==> src/rtl/csr_regfile.sv <==
// rtl/csr_regfile.sv - AXI4-lite control/status register file for the bster core
module csr_regfile #(
    parameter int CSR_ADDR_WIDTH = 8,
    parameter int CSR_DATA_WIDTH = 32,
    parameter int NB_CTRL        = 4,
    parameter int NB_STAT        = 4,
    parameter logic [NB_CTRL*CSR_DATA_WIDTH-1:0] CTRL_INIT = '0
) (
    input  logic                                  aclk,
    input  logic                                  aresetn,
    input  logic                                  awvalid,
    output logic                                  awready,
    input  logic [CSR_ADDR_WIDTH-1:0]             awaddr,
    input  logic [2:0]                            awprot,
    input  logic                                  wvalid,
    output logic                                  wready,
    input  logic [CSR_DATA_WIDTH-1:0]             wdata,
    input  logic [CSR_DATA_WIDTH/8-1:0]           wstrb,
    output logic                                  bvalid,
    input  logic                                  bready,
    output logic [1:0]                            bresp,
    input  logic                                  arvalid,
    output logic                                  arready,
    input  logic [CSR_ADDR_WIDTH-1:0]             araddr,
    input  logic [2:0]                            arprot,
    output logic                                  rvalid,
    input  logic                                  rready,
    output logic [CSR_DATA_WIDTH-1:0]             rdata,
    output logic [1:0]                            rresp,
    input  logic [((NB_STAT > 0) ? NB_STAT : 1)*CSR_DATA_WIDTH-1:0] csr_i,
    output logic [NB_CTRL*CSR_DATA_WIDTH-1:0]     csr_o,
    output logic [NB_CTRL-1:0]                    csr_wr
);

    localparam int DW       = CSR_DATA_WIDTH;
    localparam int NBYTE    = DW / 8;
    localparam int ADDR_LSB = (DW == 64) ? 3 : 2;
    localparam int IW       = CSR_ADDR_WIDTH - ADDR_LSB;

    localparam logic [1:0] RESP_OKAY   = 2'b00;
    localparam logic [1:0] RESP_SLVERR = 2'b10;
    localparam logic [1:0] RESP_DECERR = 2'b11;

    logic              aw_held;
    logic              w_held;
    logic [IW-1:0]     aw_idx_q;
    logic [DW-1:0]     w_data_q;
    logic [NBYTE-1:0]  w_strb_q;
    logic [DW-1:0]     ctrl_q [NB_CTRL];

    logic              aw_hs;
    logic              w_hs;
    logic              ar_hs;
    logic              commit;
    logic [31:0]       wr_idx;
    logic [31:0]       rd_idx;
    logic [DW-1:0]     wr_data;
    logic [NBYTE-1:0]  wr_strb;
    logic [NB_CTRL-1:0] wr_sel;
    logic [1:0]        wr_resp;
    logic [DW-1:0]     rd_data_d;
    logic [1:0]        rd_resp_d;
    logic              unused_ok;

    // Ready outputs: single-entry holding per channel, and no new write while a response waits
    assign awready = aresetn & ~aw_held & ~bvalid;
    assign wready  = aresetn & ~w_held & ~bvalid;
    assign arready = aresetn & ~rvalid;

    assign aw_hs  = awvalid & awready;
    assign w_hs   = wvalid & wready;
    assign ar_hs  = arvalid & arready;
    assign commit = (aw_held | aw_hs) & (w_held | w_hs);

    // Held values win over the live bus since they arrived first
    assign wr_idx  = aw_held ? 32'(aw_idx_q) : 32'(awaddr[CSR_ADDR_WIDTH-1:ADDR_LSB]);
    assign wr_data = w_held ? w_data_q : wdata;
    assign wr_strb = w_held ? w_strb_q : wstrb;
    assign rd_idx  = 32'(araddr[CSR_ADDR_WIDTH-1:ADDR_LSB]);

    assign unused_ok = ^{awprot, arprot, awaddr[ADDR_LSB-1:0], araddr[ADDR_LSB-1:0]};

    // Write target decode: control select plus the response code for the region hit
    always_comb begin
        wr_sel  = '0;
        wr_resp = RESP_DECERR;
        for (int k = 0; k < NB_CTRL; k++) begin
            if (wr_idx == 32'(k)) begin
                wr_sel[k] = 1'b1;
                wr_resp   = RESP_OKAY;
            end
        end
        for (int k = 0; k < NB_STAT; k++) begin
            if (wr_idx == 32'(NB_CTRL + k)) begin
                wr_resp = RESP_SLVERR;
            end
        end
    end

    // Read mux: control registers show their pre-commit value, status is sampled live
    always_comb begin
        rd_data_d = '0;
        rd_resp_d = RESP_DECERR;
        for (int k = 0; k < NB_CTRL; k++) begin
            if (rd_idx == 32'(k)) begin
                rd_data_d = ctrl_q[k];
                rd_resp_d = RESP_OKAY;
            end
        end
        for (int k = 0; k < NB_STAT; k++) begin
            if (rd_idx == 32'(NB_CTRL + k)) begin
                rd_data_d = csr_i[k*DW +: DW];
                rd_resp_d = RESP_OKAY;
            end
        end
    end

    // AW/W capture and write response; a commit consumes both holding slots
    always_ff @(posedge aclk or negedge aresetn) begin
        if (!aresetn) begin
            aw_held  <= 1'b0;
            w_held   <= 1'b0;
            aw_idx_q <= '0;
            w_data_q <= '0;
            w_strb_q <= '0;
            bvalid   <= 1'b0;
            bresp    <= RESP_OKAY;
        end else begin
            if (commit) begin
                aw_held <= 1'b0;
                w_held  <= 1'b0;
                bvalid  <= 1'b1;
                bresp   <= wr_resp;
            end else begin
                if (aw_hs) begin
                    aw_held  <= 1'b1;
                    aw_idx_q <= awaddr[CSR_ADDR_WIDTH-1:ADDR_LSB];
                end
                if (w_hs) begin
                    w_held   <= 1'b1;
                    w_data_q <= wdata;
                    w_strb_q <= wstrb;
                end
                if (bvalid && bready) begin
                    bvalid <= 1'b0;
                end
            end
        end
    end

    // Control register update with byte strobes and the one-cycle write pulse
    always_ff @(posedge aclk or negedge aresetn) begin
        if (!aresetn) begin
            csr_wr <= '0;
            for (int k = 0; k < NB_CTRL; k++) begin
                ctrl_q[k] <= CTRL_INIT[k*DW +: DW];
            end
        end else begin
            csr_wr <= '0;
            if (commit) begin
                for (int k = 0; k < NB_CTRL; k++) begin
                    if (wr_sel[k]) begin
                        csr_wr[k] <= 1'b1;
                        for (int b = 0; b < NBYTE; b++) begin
                            if (wr_strb[b]) begin
                                ctrl_q[k][b*8 +: 8] <= wr_data[b*8 +: 8];
                            end
                        end
                    end
                end
            end
        end
    end

    // Read response register, held until the master takes it
    always_ff @(posedge aclk or negedge aresetn) begin
        if (!aresetn) begin
            rvalid <= 1'b0;
            rdata  <= '0;
            rresp  <= RESP_OKAY;
        end else if (ar_hs) begin
            rvalid <= 1'b1;
            rdata  <= rd_data_d;
            rresp  <= rd_resp_d;
        end else if (rvalid && rready) begin
            rvalid <= 1'b0;
        end
    end

    // Flatten the control array onto the output bus
    for (genvar g = 0; g < NB_CTRL; g++) begin : g_csr_o
        assign csr_o[g*DW +: DW] = ctrl_q[g];
    end

endmodule
==> config.mk <==
export PLATFORM = asap7
export DESIGN_NAME = csr_regfile
export DESIGN_NICKNAME = d
export VERILOG_FILES = /design/src/rtl/csr_regfile.sv
export SDC_FILE = /design/constraint.sdc
export NUM_CORES = 1
export LEC_CHECK = 0
export ABC_AREA = 1
export CAP_MARGIN = 0
export CORE_ASPECT_RATIO = 0.5
export CORE_MARGIN = 2
export CORE_UTILIZATION = 57
export CORNER = TC
export CTS_CLUSTER_DIAMETER = 15
export DETAILED_ROUTE_END_ITERATION = 12
export DONT_BUFFER_PORTS = 1
export HOLD_SLACK_MARGIN = 3.0
export PLACE_DENSITY = 0.78
export SLEW_MARGIN = 20
export SYNTH_ARGS = -nofsm -noshare
export SYNTH_HDL_FRONTEND = slang
export SYNTH_SLANG_ARGS = --single-unit
==> constraint.sdc <==
# times in ps, capacitances in fF
create_clock -name aclk -period 300 [get_ports aclk]
set_input_delay 30 -clock aclk [delete_from_list [all_inputs] [get_ports aclk]]
set_output_delay 30 -clock aclk [all_outputs]
set_load 0.5 [all_outputs]
### Word-level counts from Yosys, hierarchy flattened

Index checks and enable logic that the tools add are counted.

| cells by class | value |
|---|---|
| eq/ne operators | 14 |
| reduce and logical (&&, ||, !) cells | 26 |
| multiplexer cells | 44 |
| bitwise gates (word level) | 16 |

Operators with widths:

| kind | count |
|---|---|
| $mux W32 | 9 |
| $logic_not A32 Y1 | 2 |
| $eq A6 B3 Y1 const B | 8 |
| $reduce_and A3 Y1 | 16 |
| $mux W2 | 16 |
| $eq A6 B2 Y1 const B | 4 |
| $mux W1 | 16 |
| $eq A6 B1 Y1 const B | 2 |
| $and A1 B1 Y1 | 9 |
| $mux W4 | 2 |
| $reduce_bool A2 Y1 | 4 |
| $mux W6 | 1 |
| $not A1 Y1 | 5 |
| $reduce_and A2 Y1 | 2 |
| $logic_and A1 B1 Y1 | 2 |
| $or A1 B1 Y1 | 2 |

| word-level totals | value |
|---|---|
| word-level logic and storage cells | 127 |
| flip-flop bits (word level) | 214 |

### Longest topological paths before layout

Gate-level depths: netlist of run 1.

| depth | value |
|---|---|
| depth in word-level cells | 10 |
| gate-level depth with buffers | 9 |
| depth with buffers taken out | 8 |

### Worst setup path after synthesis of run 1

Ideal clock, no wire load.

| path | value |
|---|---|
| path type | reg2reg |
| start | register aw_held |
| end | register ctrl_q, in the netlist csr_o[112] |
| data required time | 278.4 ps |
| arrival time | 277.2 ps |
| setup slack | 1.1 ps |
| buffers on the path | 2 |
| cell stages (with the launch flop) | 10 |
| path through | DFFASRHQNx1 -> BUFx12f -> NAND2x2 -> OAI21x1 -> AOI21x1 -> NAND2x2 -> NOR2x2 -> BUFx12f -> NAND3x1 -> NAND2x2 |

| between the ends | value |
|---|---|
| longest elaborated chain between the ends | 7 |

RTL lines:

| item | line | RTL |
|---|---|---|
| start, declared | 44 | `logic aw_held;` |
| start signal, assigned | 121 | `aw_held <= 1'b0;` |
| start signal, assigned | 130 | `aw_held <= 1'b0;` |
| start signal, assigned | 136 | `aw_held <= 1'b1;` |
| $not A1 Y1 | 66 | `assign awready = aresetn & ~aw_held & ~bvalid;` |
| $and A1 B1 Y1 (2 in series) | 66 |  |
| $and A1 B1 Y1 | 70 | `assign aw_hs = awvalid & awready;` |
| $or A1 B1 Y1 | 73 | `assign commit = (aw_held \| aw_hs) & (w_held \| w_hs);` |
| $and A1 B1 Y1 | 73 |  |
| $reduce_and A3 Y1 (no line) * | n/a |  |
| end signal, assigned by index | 156 | `ctrl_q[k] <= CTRL_INIT[k*DW +: DW];` |
| end signal, assigned by index | 166 | `ctrl_q[k][b*8 +: 8] <= wr_data[b*8 +: 8];` |
| end, declared | 49 | `logic [DW-1:0] ctrl_q [NB_CTRL];` |

Every way passes the cells marked *; elsewhere a longest branch is shown, timed or not.
A chain may end at the register's enable or synchronous reset.

### Final worst setup path of run 1

| path | value |
|---|---|
| start | register aw_held |
| end | register ctrl_q, in the netlist csr_o[113] |

Same word-level chain as after synthesis.

==> results of run 1 <==
[sequential cells by signal, summed over array words and instances (netlist names)]
register	count
aw_held	1
aw_idx_q	6
bresp	2
bvalid	1
csr_o	128
csr_wr	4
rdata	32
rresp	1
rvalid	1
w_data_q	32
w_held	1
w_strb_q	4
[final cells by class]
class / count / area, um2
multi-input combinational: 1003 / 116.9
fill: 1818 / 106.2
sequential: 213 / 80.74
timing repair buffer: 433 / 38.46
inverter: 245 / 10.89
tie: 213 / 9.317
clock buffer: 18 / 4.564
tap: 126 / 3.674
clock inverter: 3 / 0.3791
[power by group through the flow]
stage	logic (mW)	clock network [mW]	registers [mW]
6_report	1.73	0.643	1.04
5_1_grt	1.79	0.660	1.05
3_3_place_gp	1.50	0	1.06
4_1_cts	1.66	0.637	1.04
2_1_floorplan	1.29	0	1.05
3_5_place_dp	1.51	0	1.06
[worst max-delay path by stage]
stage	from	to	slack (ps)	cells after the start
floorplan	aw_held	csr_o[112]	1	9
global placement	aresetn	csr_o[18]	-17	8
detailed placement	aresetn	csr_o[4]	-41	8
CTS	aw_held	csr_o[81]	-5	11
global route	aw_held	csr_o[27]	-20	11
finish	aw_held	csr_o[113]	-8	10
[placed cells by master (no fill, tap or decap), types with 10 or more instances in the layout]
master       count
AND2x2          24
AND3x1          14
AO21x1          13
AOI211x1        21
AOI21x1         37
BUFx16f         10
BUFx2          335
BUFx3           40
BUFx6f          43
DFFASRHQNx1    213
INVx1          236
NAND2x1        305
NAND2x2         31
NAND3x1        141
NAND3x2         17
NOR2x1          80
NOR3x1          32
OA21x2          80
OAI21x1        186
TIEHIx1        213
[tightest hold or removal path, cell delays in order]
cell	delay, ps
BUFx2	15
BUFx2	19
NAND2x1	9
OA21x2	21
OAI21x1	9
[timing repair]
item                                    in CTS  in global routing
pin swaps                                   10                 29
endpoints found under the hold margin      326                 26
endpoints found under the setup margin      69                163
hold buffers                               322                 13
setup buffers                                2                  6
gates cloned                                 2                  2
[stage by stage]
step / util / hold WS [ps]
after floorplan: - / 8.837
after global placement: 0.6198 / 18.39
after detailed placement: 0.6198 / 17.39
after CTS: 0.7009 / 3.082
after global routing: 0.7139 / 3.075
final: 0.7139 / 1.988
[synth_stat cells, types with 13 or more instances]
cell type and number:
AND2x2 25, AND3x1 14, AO21x1 13, AOI211x1 21
AOI21x1 37, BUFx2 57, BUFx3 17, DFFASRHQNx1 213
INVx1 237, NAND2x1 308, NAND2x2 28, NAND3x1 152
NOR2x1 81, NOR3x1 32, OA21x2 80, OAI21x1 186
[cell families (layout without fill, tap and decap cells)]
kind of cell / count (synthesis) / after routing / share of synthesized area
AOI/OAI and AO/OA: 348 / 348 / 0.1894
buffers and inverters: 342 / 699 / 0.09673
DFF: 213 / 213 / 0.3723
other: 1 / 213 / 0.0002017
and+or+nand+nor: 655 / 655 / 0.3414
[routing by layer]
| metal | global-route usage | wire (um) | up-vias |
|---|---|---|---|
| M1 | - | - | 5831 |
| M2 | 0.3068 | 2113 | 9260 |
| M3 | 0.2555 | 2979 | 1636 |
| M4 | 0.05175 | 1017 | 364 |
| M5 | 0.04512 | 437 | 2 |
| M6 | 0 | 0 | 0 |
| M7 | 0 | 0 | - |
==> flow_summary.toml, run 1 <==
[power_and_ir_drop]
p_total_mw = 3.413
p_leak_nw = 201.6
switching_power_mw = 1.552
p_comb_frac = 0.506
power_density_nw_per_um2 = 12880
ir_worst_vdd_uv = 7534
swShare = 0.4548
seqPwrFrac = 0.306
p_int_mw = 1.861
pwr-share-clk = 0.188

[finish]
drive_above_1_share = 0.2942
layout.cells.non_filler = 2254
insertedDiodeCount = 0
nNetsFinal = 2315
syn_to_final_growth_pct = 22.13
final_area_um2 = 264.9

[timing]
setup_ws_ps = -8.450
relSlewSlack = 0.5661
slew_violations = 0
layout_min_cycle_time_ps = 308.5
fin_setup_tns_ps = -331.8
hold_viol = 0
clock.fmax_ghz = 3.242
rsz0062_at_grt = "true"
tightest_slew_ps = 138.8
fin_skew_ps = 7.795
period_share = 1.028
setup_viol = 77

[place]
dpl_worst_slack_ps = -40.63
place.gp.congestion = 0.5970
dpl.hpwl_mm = 4.790
place_area_um2 = 230.0
numPortBuffers = 0
dpl.cell_count = 1883

[clock_tree]
root_buffer = "BUFx8"
clk_pin_slew_ps = 24
cts_buffers = 13
htreeDepth = 1
clock_latency_ps = 84
clk_path_buf_depth = 3
numClockSinks = 213
cts_tree = "done"

[critical_path]
r2r_cells = 10
cp_cell_sequence = "BUFx6f > INVx4 > NAND2x1 > NOR2x1 > OAI21x1 > NOR2x1 > NAND2x2 > BUFx6f > OAI21x1 > NAND2x2"
path_buf_inv = 3
critPathTopFamily = "simple AND/OR/NAND/NOR gates"
cp.arrival_ps = 369
cpPeakStageDelay_ps = 66
critPathKind = "flip-flop to flip-flop"
timing.rr.start = "aw_held"
cp.required_ps = 361
cpMaxStageDelayCell = "DFFASRHQNx1"
crit_path_end_kind = "flip-flop"
reg2reg_to = "csr_o[113]"
cp-start-kind = "flip-flop"
critPathMaxFanout = 9
r2r_setup_slack_ps = -8

[drt]
ant_nets = 0
route.vias.total = 17090
drt-initial-drc-count = 314
wire_per_inst_um = 2.905
vias_per_cell = 7.583
drc_errors = 0
first_pass_iters = 7
wl_mm = 6.547

[synth]
synth.distinct_cells = 29
synth_top_area_share = 0.3723
synthTopCellsByArea = "DFFASRHQNx1, NAND2x1, NAND3x1"
synth_warnings = 1
syn_inst = 1559
syn-cell-area_um2 = 216.9
synth.avg_cell_area_um2 = 0.1391
synthFlopType = "DFFASRHQNx1"
seq_area_frac_synth = 0.3723
synth.ff_latch_count = 213
async_flop_share = 1.000
yosys.area.top_type = "DFFASRHQNx1"

[min_path]
hold_class = "primary input to flip-flop"
min_to = "csr_o[49]"
min-delay-start = "wdata[17]"
whs_path_depth = 5

[grt]
grt_max_degree = 214
grt_overflow_total = 0
grt_pass1_wl_mm = 9.328
grt_pass1_vias = 14840
grt_usage = 0.1340

[job]
maxCapViolCount = 0

[floorplanning]
die_h_um = 17.79
placementRows = 50
io_pins = 366
initial_core_util = 0.5846
die_x_um = 31.59
core_um2 = 371.1
dieArea_um2 = 562.1

[outcome]
outcome = "finished with violations"
violations = "negative setup slack"
Power figures use the tool's default switching activity.
==> inputs of run 2 (changes only) <==
--- a/config.mk
+++ b/config.mk
@@ -15,7 +15,7 @@
 export DETAILED_ROUTE_END_ITERATION = 12
 export DONT_BUFFER_PORTS = 1
 export HOLD_SLACK_MARGIN = 3.0
-export PLACE_DENSITY = 0.78
+export PLACE_DENSITY = 0.75
 export SLEW_MARGIN = 20
 export SYNTH_ARGS = -nofsm -noshare
 export SYNTH_HDL_FRONTEND = slang
==> constraint.sdc (replaced) <==
# times in ps, capacitances in fF
create_clock -name aclk -period 320 [get_ports aclk]
set_input_delay 32 -clock aclk [delete_from_list [all_inputs] [get_ports aclk]]
set_output_delay 32 -clock aclk [all_outputs]
set_load 0.5 [all_outputs]
==> run 2 against run 1 <==
The run now ends clean. Sequential cell count unchanged. Sequential power decreased by 6%. Clock power decreased by 11%. First-iteration DRC count increased by 34%. Combinational power decreased by 8%. Routed wire length decreased by 0.78%. Critical path type unchanged. Largest cell class unchanged.
==> flow_summary.toml, run 2 (synthesized netlist as in run 1, its figures left out) <==
[floorplanning]
die_x_um = 31.59
die_h_um = 17.79
initial_core_util = 0.5846
core_um2 = 371.1
io_pins = 366
placementRows = 50
dieArea_um2 = 562.1

[drt]
ant_nets = 0
wl_m4_mm = 1.006
drc_errors = 0
wl_m3_mm = 2.918
vias_per_cell = 7.625
wl_mm = 6.496
wire_per_inst_um = 2.947
wl_m2_mm = 2.091
drt-initial-drc-count = 420
route.vias.total = 16810
first_pass_iters = 5

[critical_path]
critPathTopFamily = "simple AND/OR/NAND/NOR gates"
cpPeakStageDelay_ps = 59
cpMaxStageDelayCell = "DFFASRHQNx1"
crit_path_end_kind = "flip-flop"
timing.rr.start = "aw_held"
critPathMaxFanout = 17
cp-start-kind = "flip-flop"
worst-path-stages = 10
r2r_cells = 10
path_buf_inv = 3
r2r_setup_slack_ps = 11
cp-startpoint = "aw_held"
cp_cell_sequence = "BUFx6f > INVx2 > NOR2x1 > NAND2x1 > AOI21x1 > NAND2x2 > NOR2x2 > BUFx6f > NAND3x1 > NAND2x1"
cp.arrival_ps = 369
critPathKind = "flip-flop to flip-flop"
reg2reg_to = "csr_o[105]"
crit_end = "csr_o[105]"
cp.required_ps = 379

[job]
maxCapViolCount = 0

[place]
dpl.hpwl_mm = 4.852
numPortBuffers = 0
place.gp.congestion = 0.6345
dpl.cell_count = 1864

[grt]
grt_max_degree = 214
grt_pass1_vias = 14780
grt_pass1_wl_mm = 9.272
grt_overflow_total = 0
grt_usage = 0.1333

[timing]
layout_min_cycle_time_ps = 309.4
clock.fmax_ghz = 3.232
setup_viol = 0
hold_viol = 0
period_share = 0.9670
relSlewSlack = 0.5145
slew_violations = 0
timing.hold.ws_ps = 5.392
tightest_slew_ps = 155.4
rsz0062_at_grt = "false"
fin_skew_ps = 7.672

[clock_tree]
root_buffer = "BUFx8"
cts_buffers = 13
clock_latency_ps = 83
cts_tree = "done"
clk_pin_slew_ps = 17
htreeDepth = 1
clk_path_buf_depth = 3
numClockSinks = 213

[finish]
fin_util = 0.6933
final_common_cell = "BUFx2"
largest_register_ff_count = 128
syn_to_final_growth_pct = 18.60
nNetsFinal = 2265
drive_above_1_share = 0.2709
insertedDiodeCount = 0
nFillCells = 1831
layout.cells.non_filler = 2204
final_cell_mix = "BUFx2, NAND2x1, INVx1, DFFASRHQNx1, TIEHIx1"

[power_and_ir_drop]
power_density_nw_per_um2 = 12210
p_leak_nw = 188.6
ir_worst_vdd_uv = 6430

[min_path]
whs_path_depth = 5
hold_class = "primary input to flip-flop"

[outcome]
outcome = "finished, final reports clean"
-- run 2: worst min-delay path by stage --
stage / from / endpoint / slack, ps
6_report: csr_i[31] / rdata[31] / 5
5_1_grt: araddr[5] / rresp[0] / 3
4_1_cts: csr_i[95] / rdata[31] / 3
3_5_place_dp: aresetn / rdata[25] / 21
3_3_place_gp: aresetn / rdata[27] / 20
2_1_floorplan: aresetn / aw_held / 11
-- run 2: final cells by class --
class,instances,area [um2],share of cell area
clock inverters,3,0.3062,0.001190
multi-input cells,1003,115.3,0.4483
inverters,245,10.86,0.04222
flip-flops and latches,213,80.74,0.3139
repair buffers,383,32.69,0.1271
well taps,126,3.674,0.01428
tie cells,213,9.317,0.03622
clock buffers,18,4.330,0.01683
-- run 2: per-stage QoR --
step	area, um2	total power, mW	TNS (ps)	setup WS, ps
floorplan	226.2	2.188	0	21.14
finish	257.3	3.141	0	10.55
global placement	227.8	2.350	0	10.64
global route	257.3	3.232	0	1.313
CTS	254.8	3.103	0	3.902
detailed placement	227.8	2.377	-59.29	-5.635
-- run 2: layer usage --
metal	share of wire	global-route usage	vias up
M1	-	-	5739
M2	0.32	0.3000	9085
M3	0.45	0.2518	1615
M4	0.15	0.05270	359
M5	0.073	0.05262	8
M6	0.00062	0	0
M7	0	0	-
-- run 2: power breakdown --
part           switching (mW)  total [mW]  internal [mW]
Combinational            1.03        1.59          0.562
Clock                   0.284       0.570          0.286
Sequential              0.103       0.976          0.873
Total                    1.42        3.14           1.72
-- run 2: what timing repair did --
| item | 4_1_cts | 5_1_grt |
|---|---|---|
| hold buffers | 306 | 5 |
| endpoints found under the hold margin | 329 | 17 |
| setup endpoints to repair | 0 | 67 |
| setup buffers | 0 | 5 |
-- run 2: worst register-to-register path: cells and delay by family (launching register included) --
| kind | cells | stage delay [ps] |
|---|---|---|
| AO/OA/AOI/OAI | 1 | 35 |
| buffers and inverters | 3 | 77 |
| AND/OR/NAND/NOR | 6 | 119 |
| flip-flops | 1 | 59 |
